==> src/rtl/if_id_queue.sv <==
// IF->ID decoupling stage: an output register fed by a small in-order queue.
// Fetch keeps delivering while decode stalls. The output register always
// holds an instruction older than anything still waiting in the queue.
module if_id_queue #(
    parameter int ADDR_WIDTH = 32,
    parameter int INST_WIDTH = 32,
    parameter int DEPTH      = 4,
    parameter int PTR_WIDTH  = 2
) (
    input  logic                  clk_in,
    input  logic                  rst_in,
    input  logic                  rdy_in,
    input  logic                  flush_in,
    input  logic                  if_valid_in,
    input  logic [ADDR_WIDTH-1:0] if_pc_in,
    input  logic [INST_WIDTH-1:0] if_inst_in,
    output logic                  if_ready_out,
    input  logic                  id_stall_in,
    output logic                  id_valid_out,
    output logic [ADDR_WIDTH-1:0] id_pc_out,
    output logic [INST_WIDTH-1:0] id_inst_out,
    output logic [PTR_WIDTH:0]    count_out
);

    logic [ADDR_WIDTH-1:0] pc_mem   [DEPTH];
    logic [INST_WIDTH-1:0] inst_mem [DEPTH];
    logic [PTR_WIDTH-1:0]  head;
    logic [PTR_WIDTH-1:0]  tail;

    logic adv;
    logic push;
    logic empty;
    logic wr_en;

    // Readiness comes only from the registered count, so decode stall never
    // reaches fetch combinationally; a full queue refuses even if it pops.
    assign if_ready_out = (count_out < (PTR_WIDTH+1)'(DEPTH));
    assign adv          = !id_valid_out || !id_stall_in;
    assign push         = if_valid_in && if_ready_out;
    assign empty        = (count_out == '0);
    // A fetch is written into the queue unless it bypasses straight to the
    // output (empty queue, output advancing) or is killed by flush.
    assign wr_en        = rdy_in && !rst_in && !flush_in && push && !(adv && empty);

    // Queue storage: no reset needed, contents are only read when counted.
    always_ff @(posedge clk_in) begin
        if (wr_en) begin
            pc_mem[tail]   <= if_pc_in;
            inst_mem[tail] <= if_inst_in;
        end
    end

    // Pointer, occupancy and output register update in flush/advance priority.
    always_ff @(posedge clk_in) begin
        if (rst_in) begin
            head         <= '0;
            tail         <= '0;
            count_out    <= '0;
            id_valid_out <= 1'b0;
            id_pc_out    <= '0;
            id_inst_out  <= '0;
        end else if (rdy_in) begin
            if (flush_in) begin
                head         <= '0;
                tail         <= '0;
                count_out    <= '0;
                id_valid_out <= 1'b0;
                id_pc_out    <= '0;
                id_inst_out  <= '0;
            end else if (adv && !empty) begin
                id_valid_out <= 1'b1;
                id_pc_out    <= pc_mem[head];
                id_inst_out  <= inst_mem[head];
                head         <= head + PTR_WIDTH'(1);
                if (push) begin
                    tail <= tail + PTR_WIDTH'(1);
                end else begin
                    count_out <= count_out - (PTR_WIDTH+1)'(1);
                end
            end else if (adv && push) begin
                id_valid_out <= 1'b1;
                id_pc_out    <= if_pc_in;
                id_inst_out  <= if_inst_in;
            end else if (adv) begin
                id_valid_out <= 1'b0;
                id_pc_out    <= '0;
                id_inst_out  <= '0;
            end else if (push) begin
                tail      <= tail + PTR_WIDTH'(1);
                count_out <= count_out + (PTR_WIDTH+1)'(1);
            end
        end
    end

endmodule

==> config.mk <==
export PLATFORM = ihp-sg13g2
export DESIGN_NAME = if_id_queue
export DESIGN_NICKNAME = d
export VERILOG_FILES = /design/src/rtl/if_id_queue.sv
export SDC_FILE = /design/constraint.sdc
export NUM_CORES = 1
export LEC_CHECK = 0
export BUFFER_PORTS_ARGS = -buffer_cell sg13g2_buf_2
export CAP_MARGIN = 10
export CORE_ASPECT_RATIO = 0.9
export CORE_MARGIN = 20
export CORE_UTILIZATION = 60
export DETAILED_ROUTE_END_ITERATION = 10
export GPL_TIMING_DRIVEN = 0
export PLACE_DENSITY = 0.84
export SLEW_MARGIN = 30
export SYNTH_ARGS = -nofsm -noshare
export SYNTH_HDL_FRONTEND = slang
export SYNTH_SLANG_ARGS = --single-unit
==> constraint.sdc <==
create_clock -name clk_in -period 3.1 [get_ports clk_in]
set_input_delay 0.31 -clock clk_in [delete_from_list [all_inputs] [get_ports clk_in]]
set_output_delay 0.31 -clock clk_in [all_outputs]
set_load 0.05 [all_outputs]
==> impl_metrics.csv, run 1 <==
group,metric,value,unit
status,outcome,"finished, final reports clean",
worst_setup_path,critPathTopFamily,"buffers and inverters",
worst_setup_path,cp-startpoint,"id_valid_out$_SDFFE_PP0P_",
placement,place_area,31500,sq um
worst_setup_path,critPathKind,"flop to flop",
sta,tightest_slew,0.627,ns
logic_synthesis,netlist_top_cells_count,"330 x dfrbpq_1, 257 x mux2_1, 72 x nor2_1",
sta,worst_slack,0.908,ns
power_and_ir_drop,power_frac_seq,58.1,%
floorplan,dieArea,64200,sq um
sta,rsz0062_at_grt,"false",
floorplan,core.rowCount,52,
sta,skew,0.00549,ns
detailed_routing,drcViolationCount,0,
grt,track_usage,10.8,%
detailed_routing,ant_nets,0,
grt,grt_pass1_vias,10500,
power_and_ir_drop,internal_power,8920,uW
sta,maxSlewViolCount,0,
power_and_ir_drop,power_density,313,nW/um^2
flow_run,drv_cap,0,
cts,clock_latency,0.32,ns
logic_synthesis,yosys-top-cells-area,"dfrbpq_1 59%, mux2_1 17%, mux4_1 8.9%, a221oi_1 3.4%, nor3_1 2.2%",
detailed_routing,vias,9517,
grt,grt-ovfl-total,0,
sta,slew_headroom,75.0,%
logic_synthesis,ys_seq_area_share,59.2,%
power_and_ir_drop,ir_worst_vdd,4320,uV
logic_synthesis,avgSynthCellArea,27.3,sq um
placement,dpl.hpwl,39800,um
sta,finalSetupTns,0,ns
worst_setup_path,r2r-start,"id_valid_out$_SDFFE_PP0P_",
final_layout,final_util,76.9,%
detailed_routing,routed_wl,52600,um
cts,postCtsSetupBuffers,0,
logic_synthesis,synth_seq_cells,330,
placement,gp_congestion,0.496,
logic_synthesis,synth_warnings,1,
cts,cts_resized,0,
floorplan,fp.dieW,265,um
cts,cts_root_buffer,"buf_8",
logic_synthesis,yosys.area.top_type,"dfrbpq_1",
floorplan,taps,0,
worst_setup_path,path_max_fanout,8,
worst_setup_path,cp_num_buf_inv,6,
logic_synthesis,ys.flop_type,"dfrbpq_1",
sta,fmax,456,MHz
detailed_routing,drt_iter0_markers,533,
worst_setup_path,cp-end-kind,"flop",
power_and_ir_drop,power.switching,1690,uW
grt,grt_max_degree,9,
cts,postCtsHoldBufs,0,
final_layout,design_area,33900,sq um
final_layout,drive_gt1_share,16.1,%
power_and_ir_drop,pwr-share-comb,6.6,%
worst_setup_path,path_cells,"nand2_1 > buf_4 > buf_1 > a21oi_2 > nand4_1 > buf_8 > buf_1 > buf_16 > buf_1 > mux2_1",
logic_synthesis,synth_cells,1000,
placement,dp_slack,0.712,ns
worst_hold_path,hold_start,"if_pc_in[8]",
cts,ctsHtreeMaxLevel,3,
worst_setup_path,worstPathRequired,3.29,ns
final_layout,n_antenna_cell,0,
floorplan,core,44200,sq um
logic_synthesis,synth.most_common_cell,"dfrbpq_1",
cts,cts_tree,"done",
sta,hold_ws,0.213,ns
floorplan,fp.dieH,242,um
detailed_routing,dr.pass1.iters,4,
floorplan,initial_core_util,61.9,%
final_layout,area_delta_synth_final,24.3,%
sta,setup_viol,0,
sta,post-route-period-util,70.7,%
floorplan,pin_count,139,
logic_synthesis,netlist.area_leader.share,59.2,%
detailed_routing,vias_per_cell,5.94,
final_layout,nets,1667,
worst_setup_path,critPathLaunchType,"flop",
sta,fin_crit,2.19,ns
cts,cts.clk_slew.worst_paths,0.03,ns
power_and_ir_drop,leakagePower,0.908,uW
power_and_ir_drop,clockPowerShare,35.3,%
grt,grt_pass1_wl,79900,um
cts,cts_made_buffers,51,
worst_setup_path,cp_common_cell,"buf_1",
worst_hold_path,hold_path.class,"primary input to flop",
worst_setup_path,slowest_stage,"buf_1",
grt,antenna_found_initial,0,
sta,drv_fanout,0,
detailed_routing,wl_per_cell,32.8,um
logic_synthesis,synthDistinctLibCells,32,
power_and_ir_drop,switching_share,15.9,%
placement,portBuffers,135,
sta,hold_violations,0,
worst_setup_path,cp.arrival,2.39,ns
worst_setup_path,max_stage_delay,0.48,ns
logic_synthesis,synth.cell_area,27300,sq um
cts,clock_path_buffers,3,
cts,clock-sinks,330,
## stage by stage
stage	power (uW)	cells
6_report	10600	1602
5_1_grt	10900	1602
4_1_cts	10600	1602
3_5_place_dp	6900	1544
3_3_place_gp	6860	1464
2_1_floorplan	6680	1329
## metal layers
metal / routed length, um / GRT usage (%) / vias to the layer above
Metal1: - / - / 4969
Metal3: 22900 / 17.1 / 134
Metal4: 1020 / 0.209 / 2
Metal2: 28700 / 26.7 / 4412
Metal5: 2 / 0 / -
## power by group through the flow
stage	combinational [uW]	clock, uW	sequential [uW]
2_1_floorplan	414	0	6270
3_3_place_gp	653	0	6200
3_5_place_dp	687	0	6220
4_1_cts	695	3760	6170
5_1_grt	760	3910	6180
6_report	706	3740	6170
## registers in the layout, summed over array words and instances, names as in the netlist, named ones only
signal / count
id_inst_out: 32
count_out: 3
tail: 2
inst_mem: 128
id_pc_out: 32
head: 2
id_valid_out: 1
pc_mem: 128
## placed cells by master, fill, tap and decap left out, types with 4 or more instances in the layout
cell,count
a221oi_1,64
a21oi_1,9
buf_2,145
mux2_1,257
nor2_1,72
o21ai_1,10
buf_1,110
mux4_1,64
buf_16,61
nand4_1,4
tiehi,330
dfrbpq_1,330
buf_8,14
nand2_1,6
buf_4,32
inv_1,4
nor3_1,65
## worst paths after layout
| path | end | slack, ns | cells after the start |
|---|---|---|---|
| setup / recovery | inst_mem[3][14]$_DFFE_PP_ | 0.91 | 10 |
| hold reg to reg | id_inst_out[6]$_SDFFE_PP0P_ | 0.30 | 2 |
| hold / removal | pc_mem[3][8]$_DFFE_PP_ | 0.21 | 2 |
| setup reg to reg | inst_mem[3][14]$_DFFE_PP_ | 0.91 | 10 |
## cell type report
type,count,area [sq um]
inverters,5,32.7
tie cells,330,2400
plain buffers,89,1440
flip-flops and latches,330,16200
repair buffers,215,1810
clock buffers,58,2430
fillers,1608,10200
multi-input cells,575,9670
## cells by family (layout without fill, tap and decap cells)
kind of cell | after synthesis | in the layout | share of synthesized area, %
DFF | 330 | 330 | 59.2
muxes | 321 | 321 | 26.0
and+or+nand+nor | 166 | 166 | 5.16
buffers and inverters | 94 | 367 | 5.37
AOI/OAI and AO/OA | 87 | 87 | 4.20
other | 1 | 330 | 0.0266
xor gates and xnor gates | 1 | 1 | 0.0531
## worst reg2reg max path, stage delays in order (launching register included)
cell,delay (ns)
dfrbpq_1,0.20
nand2_1,0.05
buf_4,0.10
buf_1,0.16
a21oi_2,0.17
nand4_1,0.11
buf_8,0.10
buf_1,0.48
buf_16,0.21
buf_1,0.25
mux2_1,0.24
(Power assumes the default switching activity.)
==> run 2, diff against run 1 <==
- CORE_UTILIZATION: 60 -> 53
- PLACE_DENSITY: 0.84 -> 0.79
- clock period: 3.1 -> 1.9 ns (I/O delays scaled with it)
==> run 2 against run 1 <==
- die area rose by 11%
- hold slack got worse by 0.12 ns
- core utilization fell by 9.7 points
- clock-buffer cell count did not move
- register-to-register slack got worse by 0.84 ns
- wire length fell by 1.3%
- critical path depth did not move
==> impl_metrics.csv, run 2 (synthesis results as in run 1) <==
group,metric,value,unit
detailed_routing,drcViolationCount,0,
placement,place_area,31500,sq um
sta,maxSlewViolCount,0,
cts,cts_resized,8,
sta,post-route-period-util,96.4,%
sta,setup_viol,0,
sta,hold_violations,0,
cts,cts.clk_slew.worst_paths,0.03,ns
grt,grt-ovfl-total,0,
floorplan,taps,0,
detailed_routing,vias_per_cell,5.90,
sta,finalSetupTns,0,ns
final_layout,seqCellArea,16200,sq um
floorplan,dieArea,71300,sq um
cts,clock_latency,0.32,ns
worst_setup_path,setup.worst_path.end,"pc_mem[0][13]$_DFFE_PP_",
power_and_ir_drop,leakagePower,1.29,uW
worst_setup_path,reg2reg_setup_slack,0.07,ns
worst_setup_path,cp-startpoint,"id_valid_out$_SDFFE_PP0P_",
sta,hold_ws,0.0968,ns
power_and_ir_drop,clockPowerShare,35.3,%
worst_setup_path,cp.arrival,2.02,ns
worst_hold_path,hold_start,"if_pc_in[5]",
power_and_ir_drop,power.switching,2760,uW
worst_hold_path,hold_path.class,"primary input to flop",
flow_run,drv_cap,0,
placement,dpl.hpwl,39600,um
floorplan,core,50600,sq um
worst_setup_path,critPathKind,"flop to flop",
final_layout,n_antenna_cell,0,
floorplan,initial_core_util,54.0,%
sta,tightest_slew,0.450,ns
cts,cts_root_buffer,"buf_8",
detailed_routing,wl_per_cell,32.4,um
worst_setup_path,r2r-start,"id_valid_out$_SDFFE_PP0P_",
power_and_ir_drop,switching_share,15.9,%
cts,clock_path_buffers,3,
final_layout,top_regs,"inst_mem: 128 flops, pc_mem: 128 flops",
final_layout,nets,1667,
cts,clock-sinks,330,
power_and_ir_drop,power_density,509,nW/um^2
cts,cts_tree,"done",
floorplan,pin_count,139,
sta,drv_fanout,0,
cts,ctsHtreeMaxLevel,3,
grt,grt_pass1_wl,78800,um
placement,portBuffers,135,
detailed_routing,routed_wl,51900,um
power_and_ir_drop,internal_power,14600,uW
sta,fin_crit,1.83,ns
detailed_routing,drt_iter0_markers,429,
worst_setup_path,cp-end-kind,"flop",
placement,gp_congestion,0.492,
sta,skew,0.00903,ns
worst_setup_path,path_max_fanout,8,
power_and_ir_drop,ir_worst_vdd,8640,uV
floorplan,fp.dieW,279,um
status,outcome,"finished, final reports clean",
worst_setup_path,reg2reg_depth,10,
cts,postCtsHoldBufs,0,
final_layout,design_area,34000,sq um
sta,fmax,546,MHz
final_layout,area_delta_synth_final,24.5,%
grt,grt_pass1_vias,10500,
final_layout,instances_no_fill,1602,
detailed_routing,ant_nets,0,
placement,dp_cells,1544,
floorplan,core.rowCount,56,
cts,postCtsSetupBuffers,0,
power_and_ir_drop,pwr-share-comb,6.6,%
detailed_routing,dr.pass1.iters,4,
sta,slew_headroom,82.1,%
worst_setup_path,timing.rr.end,"pc_mem[0][13]$_DFFE_PP_",
detailed_routing,vias,9452,
final_layout,layout_common_cells,"330 x dfrbpq_1, 330 x tiehi, 257 x mux2_1",
worst_setup_path,critPathLaunchType,"flop",
cts,cts_made_buffers,51,
final_layout,drive_gt1_share,17.5,%
grt,grt_max_degree,9,
floorplan,fp.dieH,255,um
final_layout,final_util,67.2,%
final_layout,multi_input_area,9670,sq um
grt,antenna_found_initial,0,
grt,track_usage,9.52,%
power_and_ir_drop,power_frac_seq,58.1,%
worst_setup_path,worstPathRequired,2.09,ns
final_layout,fillCellCount,2229,
run 2: critical path, stage by stage (launching register included):
cell	delay [ns]
dfrbpq_1	0.20
nand2_1	0.05
buf_4	0.09
buf_1	0.17
a21oi_2	0.18
nand2_1	0.07
buf_4	0.12
buf_2	0.19
buf_4	0.17
buf_1	0.25
mux2_1	0.23
run 2: worst min-delay path by stage:
stage | end | cells past startpoint | slack, ns
floorplan | flop | 2 | 0.29
CTS | pc_mem[0][19]$_DFFE_PP_ | 2 | 0.06
detailed placement | id_inst_out[9]$_SDFFE_PP0P_ | 2 | 0.30
global placement | id_inst_out[17]$_SDFFE_PP0P_ | 2 | 0.30
global route | pc_mem[2][19]$_DFFE_PP_ | 2 | 0.06
finish | pc_mem[3][5]$_DFFE_PP_ | 2 | 0.1
run 2: per-stage QoR:
step                setup WS (ns)  total power, uW
finish                     0.0682            17300
global route             -0.00224            17700
CTS                       0.00232            17300
detailed placement         -0.357            11300
global placement            0.447            11200
floorplan                   0.571            10900
run 2: final cells by class:
class                      instances  share of cell area (%)
buffer                            89                    4.22
sequential                       330                    47.6
inverter                           5                  0.0961
tie                              330                    7.04
timing repair buffer             215                    5.47
clock buffer                      58                    7.16
multi-input combinational        575                    28.5
run 2: power by group through the flow:
| stage | logic, uW | registers [uW] | clock network [uW] |
|---|---|---|---|
| 2_1_floorplan | 675 | 10200 | 0 |
| 3_3_place_gp | 1070 | 10100 | 0 |
| 3_5_place_dp | 1120 | 10100 | 0 |
| 4_1_cts | 1130 | 10100 | 6140 |
| 5_1_grt | 1230 | 10100 | 6380 |
| 6_report | 1140 | 10100 | 6120 |
run 2: metal layers:
layer,vias up,wire length (um),GRT usage [%]
Metal5,-,0,0
Metal4,0,680,0.168
Metal3,100,22600,15.3
Metal2,4380,28600,23.4
Metal1,4972,-,-
==> run 3, diff against run 2 <==
- RECOVER_POWER: unset -> 100
==> run 3 against run 2 <==
- critical path depth is the same
- combinational power is essentially flat
- first-iteration DRC count grew 0.23%
- register-to-register slack gained 0.02 ns
- largest power group unchanged
- setup slack gained 0.018 ns
- highest routed layer is now Metal5
- fmax grew 1.0%
- clock skew is essentially flat
==> impl_metrics.csv, run 3 (synthesis results as in run 1) <==
group,metric,value,unit
cts,clock_path_buffers,3,
sta,maxSlewViolCount,0,
floorplan,taps,0,
grt,track_usage,9.52,%
power_and_ir_drop,ir_worst_vdd,8590,uV
status,outcome,"finished, final reports clean",
worst_hold_path,hold_path.class,"primary input to flop",
sta,setup_viol,0,
worst_setup_path,setup.worst_path.end,"pc_mem[2][21]$_DFFE_PP_",
final_layout,area_delta_synth_final,22.7,%
placement,dpl.hpwl,39600,um
worst_setup_path,reg2reg_setup_slack,0.09,ns
grt,antenna_found_initial,0,
cts,cts_root_buffer,"buf_8",
detailed_routing,vias_per_cell,5.93,
floorplan,core.rowCount,56,
sta,drv_fanout,0,
detailed_routing,vias,9492,
final_layout,fillCellCount,2305,
floorplan,fp.dieW,279,um
grt,grt-ovfl-total,0,
sta,fin_crit,1.81,ns
cts,postCtsHoldBufs,0,
cts,postCtsSetupBuffers,0,
sta,post-route-period-util,95.5,%
flow_run,drv_cap,0,
worst_setup_path,cp.arrival,2.01,ns
sta,rsz0062_at_grt,"false",
worst_setup_path,critPathLaunchType,"flop",
detailed_routing,ant_nets,0,
detailed_routing,wl_per_cell,32.4,um
cts,cts_made_buffers,51,
worst_setup_path,timing.rr.end,"pc_mem[2][21]$_DFFE_PP_",
sta,hold_ws,0.0937,ns
detailed_routing,dr.pass1.iters,4,
worst_setup_path,path_max_fanout,8,
sta,slew_headroom,81.3,%
sta,tightest_slew,0.469,ns
detailed_routing,drt_iter0_markers,430,
worst_setup_path,cp-end-kind,"flop",
detailed_routing,routed_wl,52000,um
cts,clock-sinks,330,
worst_setup_path,cp-startpoint,"id_valid_out$_SDFFE_PP0P_",
final_layout,layout_common_cells,"330 x dfrbpq_1, 330 x tiehi, 257 x mux2_1",
sta,skew,0.00859,ns
final_layout,drive_gt1_share,12.2,%
placement,gp_congestion,0.492,
final_layout,instances_no_fill,1602,
placement,dp_cells,1544,
detailed_routing,drcViolationCount,0,
sta,hold_violations,0,
worst_setup_path,worstPathRequired,2.10,ns
grt,grt_max_degree,9,
cts,cts.clk_slew.worst_paths,0.03,ns
cts,ctsHtreeMaxLevel,3,
cts,clock_latency,0.32,ns
floorplan,fp.dieH,255,um
final_layout,n_antenna_cell,0,
sta,fmax,551,MHz
power_and_ir_drop,power_density,516,nW/um^2
worst_setup_path,critPathKind,"flop to flop",
grt,grt_pass1_wl,78800,um
floorplan,dieArea,71300,sq um
final_layout,final_util,66.3,%
cts,cts_tree,"done",
grt,grt_pass1_vias,10500,
floorplan,core,50600,sq um
power_and_ir_drop,leakagePower,1.30,uW
floorplan,initial_core_util,54.0,%
final_layout,top_regs,"inst_mem: 128 flops, pc_mem: 128 flops",
floorplan,pin_count,139,
placement,portBuffers,135,
worst_setup_path,reg2reg_depth,10,
worst_setup_path,r2r-start,"id_valid_out$_SDFFE_PP0P_",
final_layout,nets,1667,
## run 3: metal layers
| layer | routed length, um | up-vias | GRT usage, % |
|---|---|---|---|
| Metal5 | 21 | - | 0 |
| Metal3 | 22600 | 111 | 15.3 |
| Metal1 | - | 4966 | - |
| Metal2 | 28400 | 4409 | 23.4 |
| Metal4 | 935 | 6 | 0.168 |
## run 3: layout make-up
class                   instances  area, sq um  area share, %
flip-flops and latches        330        16200           48.2
tie cells                     330         2400           7.14
plain buffers                  89         1090           3.24
repair buffers                215         1730           5.17
clock buffers                  58         2430           7.26
multi-input cells             575         9670           28.9
inverters                       5         32.7         0.0974
## run 3: how the worst min path moves through the flow
stage | slack, ns | start | cells past startpoint | endpoint
3_3_place_gp | 0.30 | id_inst_out[17]$_SDFFE_PP0P_ | 2 | id_inst_out[17]$_SDFFE_PP0P_
6_report | 0.09 | if_pc_in[21] | 2 | pc_mem[3][21]$_DFFE_PP_
3_5_place_dp | 0.30 | id_inst_out[9]$_SDFFE_PP0P_ | 2 | id_inst_out[9]$_SDFFE_PP0P_
2_1_floorplan | 0.29 | head[1]$_SDFFE_PP0P_ | 2 | flop
4_1_cts | 0.06 | if_pc_in[19] | 2 | pc_mem[0][19]$_DFFE_PP_
5_1_grt | 0.06 | if_pc_in[19] | 2 | pc_mem[2][19]$_DFFE_PP_
## run 3: per-stage QoR
| step | instance area, sq um | setup WS (ns) | setup TNS, ns | power, uW |
|---|---|---|---|---|
| final | 33500 | 0.0864 | 0 | 17300 |
| after global routing | 33500 | 0.00132 | 0 | 17700 |
| after CTS | 34000 | 0.00232 | 0 | 17300 |
| after detailed placement | 31500 | -0.357 | -44.59 | 11300 |
| after global placement | 30900 | 0.447 | 0 | 11200 |
| after floorplan | 29700 | 0.571 | 0 | 10900 |
## run 3: critical path, stage by stage (launching register included)
cell	delay, ns
dfrbpq_1	0.20
nand2_1	0.05
buf_4	0.09
buf_1	0.17
a21oi_2	0.18
nand2_1	0.06
buf_4	0.12
buf_2	0.19
buf_1	0.21
buf_2	0.23
mux2_1	0.20
## run 3: timing repair
| item | 4_1_cts | 5_1_grt |
|---|---|---|
| pin swaps | 0 | 0 |
| gates resized for setup | 8 | 17 |
| hold endpoints to repair | 0 | 0 |
| endpoints found under the setup margin | 199 | 98 |
## run 3: report_power, final
group	switching [uW]	internal, uW
Clock	2050	4070
Combinational	576	538
Sequential	131	9930
Total	2750	14500
